===== config.mk =====
export PLATFORM = asap7
export DESIGN_NAME = branch_cond_unit
export DESIGN_NICKNAME = d
export VERILOG_FILES = /design/src/rtl/bcu_pkg.sv /design/src/rtl/bcu_cond_sel.sv /design/src/rtl/branch_cond_unit.sv
export SDC_FILE = /design/constraint.sdc
export NUM_CORES = 1
export LEC_CHECK = 0
export BUFFER_PORTS_ARGS = -buffer_cell BUFx2_ASAP7_75t_R
export CAP_MARGIN = 20
export CORE_MARGIN = 1.2
export CORE_UTILIZATION = 40
export CORNER = BC
export DETAILED_ROUTE_END_ITERATION = 7
export PLACE_DENSITY = 0.89
export RECOVER_POWER = 50
export SETUP_SLACK_MARGIN = 5.0
export SLEW_MARGIN = 0
export SYNTH_ARGS = -nofsm -noshare
export SYNTH_HDL_FRONTEND = slang
export SYNTH_HIERARCHICAL = 1
export SYNTH_MINIMUM_KEEP_SIZE = 0
export SYNTH_SLANG_ARGS = --single-unit

===== constraint.sdc =====
# times in ps, capacitances in fF
create_clock -name clk -period 220 [get_ports clk]
set_input_delay 33 -clock clk [delete_from_list [all_inputs] [get_ports clk]]
set_output_delay 33 -clock clk [all_outputs]
set_load 10 [all_outputs]

===== src/rtl/bcu_pkg.sv =====
// Shared constants and FSM state type for the branch-condition unit.
package bcu_pkg;

    localparam int COND_NEVER     = 0;
    localparam int COND_ALWAYS    = 1;
    localparam int COND_FLAG_BASE = 2;

    typedef enum logic {
        BCU_EMPTY = 1'b0,
        BCU_FULL  = 1'b1
    } bcu_state_e;

endpackage


===== src/rtl/bcu_cond_sel.sv =====
// Combinational condition decode: never / always / effective-flag lookup.
// Codes at or above NUM_COND are illegal and always produce a not-taken result.
module bcu_cond_sel
    import bcu_pkg::*;
#(
    parameter int NUM_COND = 8,
    parameter int SEL_W    = 8,
    localparam int NUM_FLAGS = NUM_COND - COND_FLAG_BASE
) (
    input  logic [NUM_FLAGS-1:0] eff_flags,
    input  logic [SEL_W-1:0]     sel,
    input  logic                 inv,
    output logic                 result,
    output logic                 illegal
);

    // Widen sel so the range check never truncates either operand.
    localparam int CMP_W = (SEL_W > 32) ? SEL_W : 32;

    logic [CMP_W-1:0] sel_ext;
    logic             cond;

    assign sel_ext = CMP_W'(sel);

    always_comb begin
        cond    = 1'b0;
        illegal = 1'b0;
        if (sel_ext >= CMP_W'(NUM_COND)) begin
            illegal = 1'b1;
        end else if (sel_ext == CMP_W'(COND_NEVER)) begin
            cond = 1'b0;
        end else if (sel_ext == CMP_W'(COND_ALWAYS)) begin
            cond = 1'b1;
        end else begin
            for (int i = 0; i < NUM_FLAGS; i++) begin
                if (sel_ext == CMP_W'(i + COND_FLAG_BASE)) begin
                    cond = eff_flags[i];
                end
            end
        end
        result = illegal ? 1'b0 : (cond ^ inv);
    end

endmodule


===== src/rtl/branch_cond_unit.sv =====
// Branch-condition unit: ALU flag register, condition decode and a one-entry response stage.
// Optional consumed-response statistics counters are enabled with `define BCU_STATS_EN.
module branch_cond_unit
    import bcu_pkg::*;
#(
    parameter int NUM_COND = 8,
    parameter int SEL_W    = 8,
    parameter int CNT_W    = 16,
    localparam int NUM_FLAGS = NUM_COND - 2
) (
    input  logic                 clk,
    input  logic                 rst_n,
    input  logic [NUM_FLAGS-1:0] flag_in,
    input  logic [NUM_FLAGS-1:0] flag_we,
    input  logic                 flush,
    input  logic                 req_valid,
    input  logic [SEL_W-1:0]     req_sel,
    input  logic                 req_inv,
    output logic                 req_ready,
    output logic                 rsp_valid,
    output logic                 rsp_taken,
    output logic                 rsp_illegal,
    input  logic                 rsp_ready,
    input  logic                 cnt_clr,
    output logic [CNT_W-1:0]     cnt_total,
    output logic [CNT_W-1:0]     cnt_taken
);

    logic [NUM_FLAGS-1:0] flag_q, flag_d;
    bcu_state_e           state_q, state_d;
    logic                 taken_q, taken_d;
    logic                 illegal_q, illegal_d;
    logic                 accept;
    logic                 consume;
    logic                 cond_result;
    logic                 cond_illegal;

    assign rsp_valid   = (state_q == BCU_FULL);
    assign rsp_taken   = taken_q;
    assign rsp_illegal = illegal_q;
    assign req_ready   = !flush && (!rsp_valid || rsp_ready);
    assign accept      = req_valid && req_ready;
    assign consume     = rsp_valid && rsp_ready;

    // The next flag value doubles as the bypassed view used by a same-cycle request.
    always_comb begin
        flag_d = (flag_we & flag_in) | (~flag_we & flag_q);
    end

    bcu_cond_sel #(
        .NUM_COND (NUM_COND),
        .SEL_W    (SEL_W)
    ) u_cond_sel (
        .eff_flags (flag_d),
        .sel       (req_sel),
        .inv       (req_inv),
        .result    (cond_result),
        .illegal   (cond_illegal)
    );

    always_comb begin
        state_d   = state_q;
        taken_d   = taken_q;
        illegal_d = illegal_q;
        case (state_q)
            BCU_EMPTY: if (accept) state_d = BCU_FULL;
            BCU_FULL:  if (rsp_ready && !accept) state_d = BCU_EMPTY;
            default:   state_d = BCU_EMPTY;
        endcase
        if (accept) begin
            taken_d   = cond_result;
            illegal_d = cond_illegal;
        end
        if (flush) begin
            state_d = BCU_EMPTY;
        end
    end

    always_ff @(posedge clk or negedge rst_n) begin
        if (!rst_n) begin
            flag_q    <= '0;
            state_q   <= BCU_EMPTY;
            taken_q   <= 1'b0;
            illegal_q <= 1'b0;
        end else begin
            flag_q    <= flag_d;
            state_q   <= state_d;
            taken_q   <= taken_d;
            illegal_q <= illegal_d;
        end
    end

`ifdef BCU_STATS_EN
    logic [CNT_W-1:0] cnt_total_q, cnt_total_d;
    logic [CNT_W-1:0] cnt_taken_q, cnt_taken_d;

    // Illegal responses are consumed but never counted; both counters saturate.
    always_comb begin
        cnt_total_d = cnt_total_q;
        cnt_taken_d = cnt_taken_q;
        if (cnt_clr) begin
            cnt_total_d = '0;
            cnt_taken_d = '0;
        end else if (consume && !illegal_q) begin
            if (cnt_total_q != {CNT_W{1'b1}}) cnt_total_d = cnt_total_q + CNT_W'(1);
            if (taken_q && (cnt_taken_q != {CNT_W{1'b1}})) cnt_taken_d = cnt_taken_q + CNT_W'(1);
        end
    end

    always_ff @(posedge clk or negedge rst_n) begin
        if (!rst_n) begin
            cnt_total_q <= '0;
            cnt_taken_q <= '0;
        end else begin
            cnt_total_q <= cnt_total_d;
            cnt_taken_q <= cnt_taken_d;
        end
    end

    assign cnt_total = cnt_total_q;
    assign cnt_taken = cnt_taken_q;
`else
    logic stats_unused;
    assign stats_unused = cnt_clr ^ consume;
    assign cnt_total    = '0;
    assign cnt_taken    = '0;
`endif

endmodule

==> results of run 1 <==
## state kept, by name, summed over array words and instances (netlist names)
signal / cells
rsp_taken: 1
rsp_valid: 1
flag_q: 6
rsp_illegal: 1
## where the power goes
group | total (mW) | leakage, nW | internal, mW | switching, mW
registers | 0.0591 | 1.07 | 0.0565 | 0.00266
logic | 0.0890 | 3.81 | 0.0201 | 0.0688
clock network | 0.0457 | 0.174 | 0.0240 | 0.0216
## cell type report
type                       count  area (µm²)
clock buffer                   4       0.292
fill                         148        9.93
inverter                      12       0.539
multi-input combinational     34        3.48
sequential                     9        3.41
tap                           34       0.991
tie                           41        1.79
timing repair buffer          29        2.11
## routing by layer
layer,GRT usage,vias up
M1,-,289
M2,0.0671,342
M3,0.0757,78
M4,0.0566,29
M5,0.0417,0
M6,0,0
M7,0,-
## cell families after synthesis
logic type	Yosys count
AOI/OAI and AO/OA	15
buffers and inverters	45
DFF	9
other	2
and+or+nand+nor	19
## through the flow
stage | hold slack (ps) | utilization | std cells
after floorplan | 16.1 | - | 129
after global placement | 37.7 | 0.547 | 159
after detailed placement | 37.7 | 0.547 | 159
after CTS | 1.37 | 0.560 | 163
after global routing | 0.607 | 0.560 | 163
final | 1.60 | 0.560 | 163
## placed cells by master, fill, tap and decap left out
cell and n:
BUFx2 33, TIELOx1 32, INVx1 11, DFFASRHQNx1 9, TIEHIx1 9, OA21x2 6
AO21x1 5, NOR2x1 4, NAND2x1 3, NOR2x2 2, OR4x1 2, AND2x2 2
AND3x1 2, AOI211x1 2, INVx2 1, OA211x2 1, OR5x1 1, AND4x1 1
OAI21x1 1, OR3x1 1, OR2x2 1
## critical path: cells and delay by family, from the launching register on
kind,cells,cell delay [ps]
AOI/OAI and AO/OA,4,58
DFF,1,41
and+or+nand+nor,5,79
## synth_stat cells (all sizes together), types with 2 or more instances
cell type,count
INV,12
NAND2,3
BUF,33
OR4,2
NOR2,6
AO21,5
AND2,2
OA21,6
AOI211,2
DFFASRHQN,9
AND3,2
## worst paths after layout
kind                            cells after the start  slack (ps)   endpoint       start
worst max-delay path                                9          37  rsp_taken   flag_q[5]
worst min-delay path                                1           2  flag_q[0]       rst_n
worst max register to register                      9          37  rsp_taken   flag_q[5]
worst min register to register                      2          44  flag_q[5]   flag_q[5]
max in group asynchronous                           1         207  rsp_valid       rst_n
min in group clk                                    2          19  flag_q[5]  flag_in[5]
==> flow_metrics.py, run 1 <==
metrics = {
    "status": {
        "outcome": "completed",
    },
    "grt": {
        "grt_pass1_vias": 821,
        "grt_pass1_wl_um": 316,
        "grt_start_max_net_pins": 10,
        "grt-ovfl-total": 0,
        "grt_usage": 0.0472,
    },
    "timing": {
        "rsz0062_at_grt": "no",
        "layout_setup_ws_ps": 36.7,
        "timing.fmax_mhz": 5450,
        "min_period_ps": 183,
        "drv_slew": 0,
        "final.setup.tns_ps": 0,
        "finalHoldViolations": 0,
        "setup_viol": 0,
        "fin_skew_ps": 1.41,
        "worst_pin_slew_ps": 34.8,
        "final.period_utilization": 0.833,
        "relSlewSlack": 0.891,
    },
    "setup_path": {
        "crit_chain": "NAND2x1, OA21x2, AND2x2, AO21x1, AOI211x1, AND3x1, OR2x2, OR4x1, OA21x2",
        "crit_top_cell": "OA21x2",
        "worstPathRequired_ps": 245,
        "crit_path_max_incr_delay_ps": 41,
        "path_max_fanout": 2,
        "setup.worst_path.end_class": "flip-flop",
        "startpoint_type": "flip-flop",
        "cp.arrival_ps": 208,
        "cp_slowest_cell": "DFFASRHQNx1",
        "criticalPathCategory": "flip-flop to flip-flop",
    },
    "route": {
        "routedLengthm2_um": 53,
        "dr_wl_m4_um": 52,
        "first_pass_iters": 2,
        "drt_iter0_markers": 11,
        "highest_layer": "M5",
        "via_count": 738,
        "vias_per_cell": 4.53,
        "wl_m3_um": 72,
        "final_antenna_net_count": 0,
        "drc_errors": 0,
        "routedWlPerCell_um": 1.28,
        "wl_um": 209,
    },
    "clocking": {
        "cts_resized": 0,
        "cts.sinks": 9,
        "clk_pin_slew_worst_paths_ps": 13,
        "root_buffer": "BUFx2",
        "clock_path_buffers": 2,
        "cts_tree": "done",
        "htree_levels": 1,
        "hold_buffers": 0,
        "cts_setup_buffers": 0,
        "clk_latency_ps": 28,
        "cts_inserted_buffers": 3,
    },
    "finish": {
        "design_area_um2": 12.6,
        "drive_above_1_share": 0.357,
        "area_growth_pct": 26.2,
        "finalNetCount": 157,
        "antenna_cells": 0,
    },
    "placed_design": {
        "gp_congestion": 0.485,
        "dp_slack_ps": 25.9,
        "port_buffers": 29,
        "place_hpwl_um": 198,
        "placed_cell_area_um2": 12.3,
    },
    "pwr": {
        "peakVddDrop_mv": 3.82,
        "power.density_nw_per_um2": 15300,
        "total_leakage_power_nw": 5.05,
        "total_power_uw": 194,
    },
    "floorplan": {
        "initial_core_util": 0.443,
        "dieWidth_um": 7.40,
        "core_um2": 22.6,
        "die_h_um": 7.40,
        "ios": 63,
        "num_rows": 17,
        "dieArea_um2": 54.8,
    },
    "synth": {
        "synth_area_um2": 10.0,
        "synth_cell_types": 22,
        "synthArstFlopShare": 1.00,
        "synth_compound_area_frac": 0.163,
        "ys_warn_count": 33,
        "synth_top_flop_cell": "DFFASRHQNx1",
        "synth-xor-area-share": 0,
        "synth_comb_area_leader": "buffers and inverters",
        "yosys_register_bits": 9,
        "ys_seq_area_frac": 0.341,
        "synth_area_leader_cell": "DFFASRHQNx1",
        "netlist_top_cells_area": "DFFASRHQNx1 34%, BUFx2 23%, OA21x2 6.1%",
        "synthAdderAreaFrac": 0,
        "synth-simple-area-share": 0.185,
        "synth.top_cell.area_share": 0.341,
        "netlist_instances": 90,
        "syn_avg_cell_area_um2": 0.111,
    },
    "flow_run": {
        "drv_cap": 0,
    },
    "worst_hold_path": {
        "hold_path.class": "input port to asynchronous set/reset pin",
    },
}
(Power assumes the default switching activity.)
==> run 2: changes to the inputs <==
Settings changed: CORE_UTILIZATION 40 to 36, PLACE_DENSITY 0.89 to 0.85.
Clock period 220 ps to 150 ps, I/O delays scaled along.
==> flow_metrics.py, run 2 (synthesized netlist as in run 1, its figures left out) <==
metrics = {
    "finish": {
        "multi_input_area_um2": 3.48,
        "nFillCells": 149,
        "finalNetCount": 161,
        "max_flop_register": "flag_q",
        "area_growth_pct": 31.0,
        "largest_reg_flops": 6,
        "design_area_um2": 13.1,
        "final_cell_mix": "32 x TIELOx1, 32 x BUFx2, 11 x INVx1",
        "antenna_cells": 0,
        "drive_above_1_share": 0.376,
        "regArea_um2": 3.41,
    },
    "floorplan": {
        "dieArea_um2": 58.8,
        "die_h_um": 7.67,
        "core_um2": 25.2,
        "ios": 63,
        "num_rows": 18,
        "dieWidth_um": 7.67,
        "initial_core_util": 0.397,
    },
    "setup_path": {
        "criticalPathCategory": "flip-flop to flip-flop",
        "setup.worst_path.end_class": "flip-flop",
        "regToRegStartpoint": "flag_q[5]",
        "path_max_fanout": 2,
        "r2r_slack_ps": -34,
        "cp.arrival_ps": 211,
        "r2r_cells": 9,
        "worstPathRequired_ps": 177,
        "timing.rr.end": "rsp_taken",
        "startpoint_type": "flip-flop",
    },
    "timing": {
        "timing.fmax_mhz": 5420,
        "setup_viol": 1,
        "min_period_ps": 184,
        "relSlewSlack": 0.891,
        "layout_setup_ws_ps": -34.4,
        "fin_skew_ps": 1.11,
        "rsz0062_at_grt": "yes",
        "worst_pin_slew_ps": 35.0,
        "finalHoldViolations": 0,
        "final.period_utilization": 1.23,
        "drv_slew": 0,
    },
    "pwr": {
        "peakVddDrop_mv": 7.03,
        "total_power_uw": 291,
        "swShare": 0.480,
        "total_leakage_power_nw": 5.43,
        "comb_power_share": 0.465,
        "p_switching_uw": 139,
        "intPower_uw": 151,
        "p_clk_frac": 0.237,
        "power.density_nw_per_um2": 22200,
        "pwr-share-seq": 0.298,
    },
    "clocking": {
        "cts_inserted_buffers": 3,
        "clock_path_buffers": 2,
        "htree_levels": 1,
        "cts.sinks": 9,
        "clk_pin_slew_worst_paths_ps": 14,
        "root_buffer": "BUFx2",
        "clk_latency_ps": 29,
        "cts_tree": "done",
    },
    "route": {
        "first_pass_iters": 3,
        "final_antenna_net_count": 0,
        "wl_um": 220,
        "via_count": 744,
        "vias_per_cell": 4.40,
        "drc_errors": 0,
        "routedWlPerCell_um": 1.30,
        "drt_iter0_markers": 13,
    },
    "grt": {
        "grt_pass1_vias": 810,
        "grt-ovfl-total": 0,
        "grt_usage": 0.0487,
        "grt_pass1_wl_um": 357,
        "grt_start_max_net_pins": 10,
    },
    "placed_design": {
        "gp_congestion": 0.494,
        "place_hpwl_um": 200,
        "placed_cell_area_um2": 12.5,
        "port_buffers": 29,
    },
    "status": {
        "outcome": "finished with violations",
        "violations": "setup timing",
    },
    "worst_hold_path": {
        "hold_path.class": "input port to asynchronous set/reset pin",
    },
    "flow_run": {
        "drv_cap": 0,
    },
}
## run 2: cell types whose count changed in the layout (fill, tap and decap cells not counted), sizes merged
cell	previous run	this run
BUF	33	37
## run 2: timing repair
action,in CTS,in global routing
resized for setup,3,1
setup buffers,1,1
endpoints found under the hold margin,9,0
setup endpoints to repair,2,3
hold buffers,1,0
pin swaps,1,1
## run 2: area by class of cell
class / count / share of cell area
Clock buffer: 4 / 0.0222
Inverter: 12 / 0.0412
Multi-Input combinational cell: 34 / 0.266
Sequential cell: 9 / 0.260
Tap cell: 36 / 0.0801
Tie cell: 41 / 0.137
Timing Repair Buffer: 33 / 0.194
## run 2: power by group through the flow
stage	combinational (mW)	clock [mW]	sequential [mW]
global placement	0.129	0	0.0884
finish	0.135	0.0688	0.0867
detailed placement	0.131	0	0.0885
global route	0.140	0.0741	0.0870
floorplan	0.124	0	0.0881
CTS	0.133	0.0691	0.0868
## run 2: per-stage QoR
stage | utilization | TNS [ps] | hold WS [ps] | worst slack (ps) | cells
after global routing | 0.520 | -41.3 | 1.58 | -41.3 | 169
after global placement | 0.495 | -31.3 | 27.2 | -31.3 | 162
after floorplan | - | -25.9 | 5.60 | -25.9 | 129
after detailed placement | 0.495 | -34.9 | 27.4 | -34.9 | 162
after CTS | 0.516 | -34.4 | 2.41 | -34.4 | 168
final | 0.520 | -34.4 | 2.02 | -34.4 | 169
## run 2: how the worst max path moves through the flow
stage / start / to / slack (ps) / depth (start not counted)
6_report: flag_q[5] / rsp_taken / -34 / 9
5_1_grt: flag_q[5] / rsp_taken / -41 / 9
3_5_place_dp: flag_we[5] / rsp_taken / -35 / 11
4_1_cts: flag_q[5] / rsp_taken / -34 / 9
2_1_floorplan: flag_q[5] / rsp_taken / -26 / 9
3_3_place_gp: flag_we[5] / rsp_taken / -31 / 11
## run 2: metal layers
layer,vias to the layer above,routed length (µm),track usage
M2,345,63,0.0785
M1,297,-,-
M5,0,28,0.0398
M7,-,0,0
M6,0,0,0
M4,27,44,0.0487
M3,75,82,0.0794
## run 2: critical path, stage by stage, from the launching register on
cell and delay, ps:
DFFASRHQNx1 42, NAND2x1 10, OA21x2 17, AND2x2 14
AO21x1 11, AOI211x1 17, AND3x1 15, OR2x2 15
OR4x1 26, OA21x2 13
==> run 3: changes to the inputs <==
Settings changed: CORE_UTILIZATION 36 to 40, PLACE_DENSITY 0.85 to 0.89.
Clock period 150 ps to 195 ps, I/O delays scaled along.
==> flow_metrics.py, run 3 (synthesized netlist as in run 1, its figures left out) <==
metrics = {
    "timing": {
        "setup_viol": 0,
        "final.setup.tns_ps": 0,
        "finalHoldViolations": 0,
        "final.period_utilization": 0.939,
        "timing.fmax_mhz": 5460,
        "drv_slew": 0,
        "relSlewSlack": 0.891,
        "layout_setup_ws_ps": 11.8,
        "rsz0062_at_grt": "no",
        "min_period_ps": 183,
        "worst_pin_slew_ps": 34.8,
        "fin_skew_ps": 1.35,
    },
    "finish": {
        "final_cell_mix": "34 x BUFx2, 32 x TIELOx1, 11 x INVx1",
        "nFillCells": 148,
        "drive_above_1_share": 0.362,
        "mostFrequentLayoutCell": "BUFx2",
        "finalNetCount": 158,
        "largest_reg_flops": 6,
        "antenna_cells": 0,
        "finish.utilization": 0.563,
        "area_growth_pct": 27.0,
        "max_flop_register": "flag_q",
    },
    "route": {
        "drt_iter0_markers": 11,
        "routedWlPerCell_um": 1.29,
        "via_count": 742,
        "final_antenna_net_count": 0,
        "drc_errors": 0,
        "vias_per_cell": 4.52,
        "first_pass_iters": 2,
        "wl_um": 212,
    },
    "setup_path": {
        "regToRegStartpoint": "flag_q[5]",
        "path_max_fanout": 2,
        "worstPathRequired_ps": 220,
        "r2r_slack_ps": 12,
        "setup.worst_path.end_class": "flip-flop",
        "cp.arrival_ps": 208,
        "startpoint_type": "flip-flop",
        "crit_start": "flag_q[5]",
        "criticalPathCategory": "flip-flop to flip-flop",
    },
    "placed_design": {
        "place_hpwl_um": 198,
        "port_buffers": 29,
        "gp_congestion": 0.485,
        "dp_slack_ps": 4.62,
    },
    "clocking": {
        "cts.sinks": 9,
        "cts_inserted_buffers": 3,
        "cts_tree": "done",
        "cts_resized": 0,
        "clk_latency_ps": 28,
        "root_buffer": "BUFx2",
        "clock_path_buffers": 2,
        "htree_levels": 1,
        "clk_pin_slew_worst_paths_ps": 13,
    },
    "status": {
        "outcome": "completed",
    },
    "floorplan": {
        "core_um2": 22.6,
        "die_h_um": 7.40,
        "num_rows": 17,
        "dieWidth_um": 7.40,
        "ios": 63,
        "initial_core_util": 0.443,
        "dieArea_um2": 54.8,
    },
    "grt": {
        "grt_pass1_wl_um": 320,
        "grt_pass1_vias": 826,
        "grt_usage": 0.0481,
        "grt-ovfl-total": 0,
        "grt_start_max_net_pins": 10,
    },
    "pwr": {
        "total_leakage_power_nw": 5.10,
        "peakVddDrop_mv": 4.31,
        "power.density_nw_per_um2": 17200,
    },
    "worst_hold_path": {
        "hold_path.class": "input port to asynchronous set/reset pin",
    },
    "flow_run": {
        "drv_cap": 0,
    },
}
==> run 3: changes by cell type in the layout (fill, tap and decap cells not counted), sizes merged <==
cell  change
BUF       -3
==> run 3: where the power goes <==
| part | leakage (nW) | switching (mW) | internal, mW |
|---|---|---|---|
| combinational | 3.85 | 0.0778 | 0.0230 |
| sequential | 1.07 | 0.00300 | 0.0637 |
| clock | 0.174 | 0.0243 | 0.0271 |
| total | 5.10 | 0.105 | 0.114 |
==> run 3: critical path, cell delays in order, from the launching register on <==
cell         delay [ps]
DFFASRHQNx1          41
NAND2x1               9
OA21x2               17
AND2x2               14
AO21x1               11
AOI211x1             17
AND3x1               15
OR2x2                15
OR4x1                25
OA21x2               13
==> run 3: layout make-up <==
class                           instances  area [µm²]  share of cell area
Multi-Input combinational cell         34        3.48               0.274
Sequential cell                         9        3.41               0.269
Timing Repair Buffer                   30        2.19               0.172
Tie cell                               41        1.79               0.141
Tap cell                               34       0.991              0.0781
Inverter                               12       0.539              0.0425
Clock buffer                            4       0.292              0.0230
==> run 3: path summary, 6_finish.rpt <==
check / to / cells past startpoint
min in group clk: flag_q[5] / 2
worst max register to register: rsp_taken / 9
worst min-delay path: flag_q[0] / 2
max in group asynchronous: rsp_valid / 2
worst max-delay path: rsp_taken / 9
worst min register to register: flag_q[5] / 2
==> run 3: timing repair <==
action,4_1_cts,5_1_grt
setup buffers,0,0
endpoints found under the hold margin,9,0
setup endpoints to repair,0,0
hold buffers,1,0
==> run 3: stage by stage <==
step	instances	hold WS, ps	power, mW	area [µm²]
2_1_floorplan	129	12.3	0.163	11.7
3_3_place_gp	159	33.9	0.167	12.3
3_5_place_dp	159	34.0	0.168	12.3
4_1_cts	164	8.97	0.219	12.7
5_1_grt	164	9.40	0.227	12.7
6_report	164	9.82	0.219	12.7
==> run 3: metal layers <==
layer | GRT usage | routed length (µm) | vias up
M1 | - | - | 291
M2 | 0.0671 | 54 | 344
M3 | 0.0793 | 75 | 78
M4 | 0.0566 | 52 | 29
M5 | 0.0417 | 30 | 0
M6 | 0 | 0 | 0
M7 | 0 | 0 | -
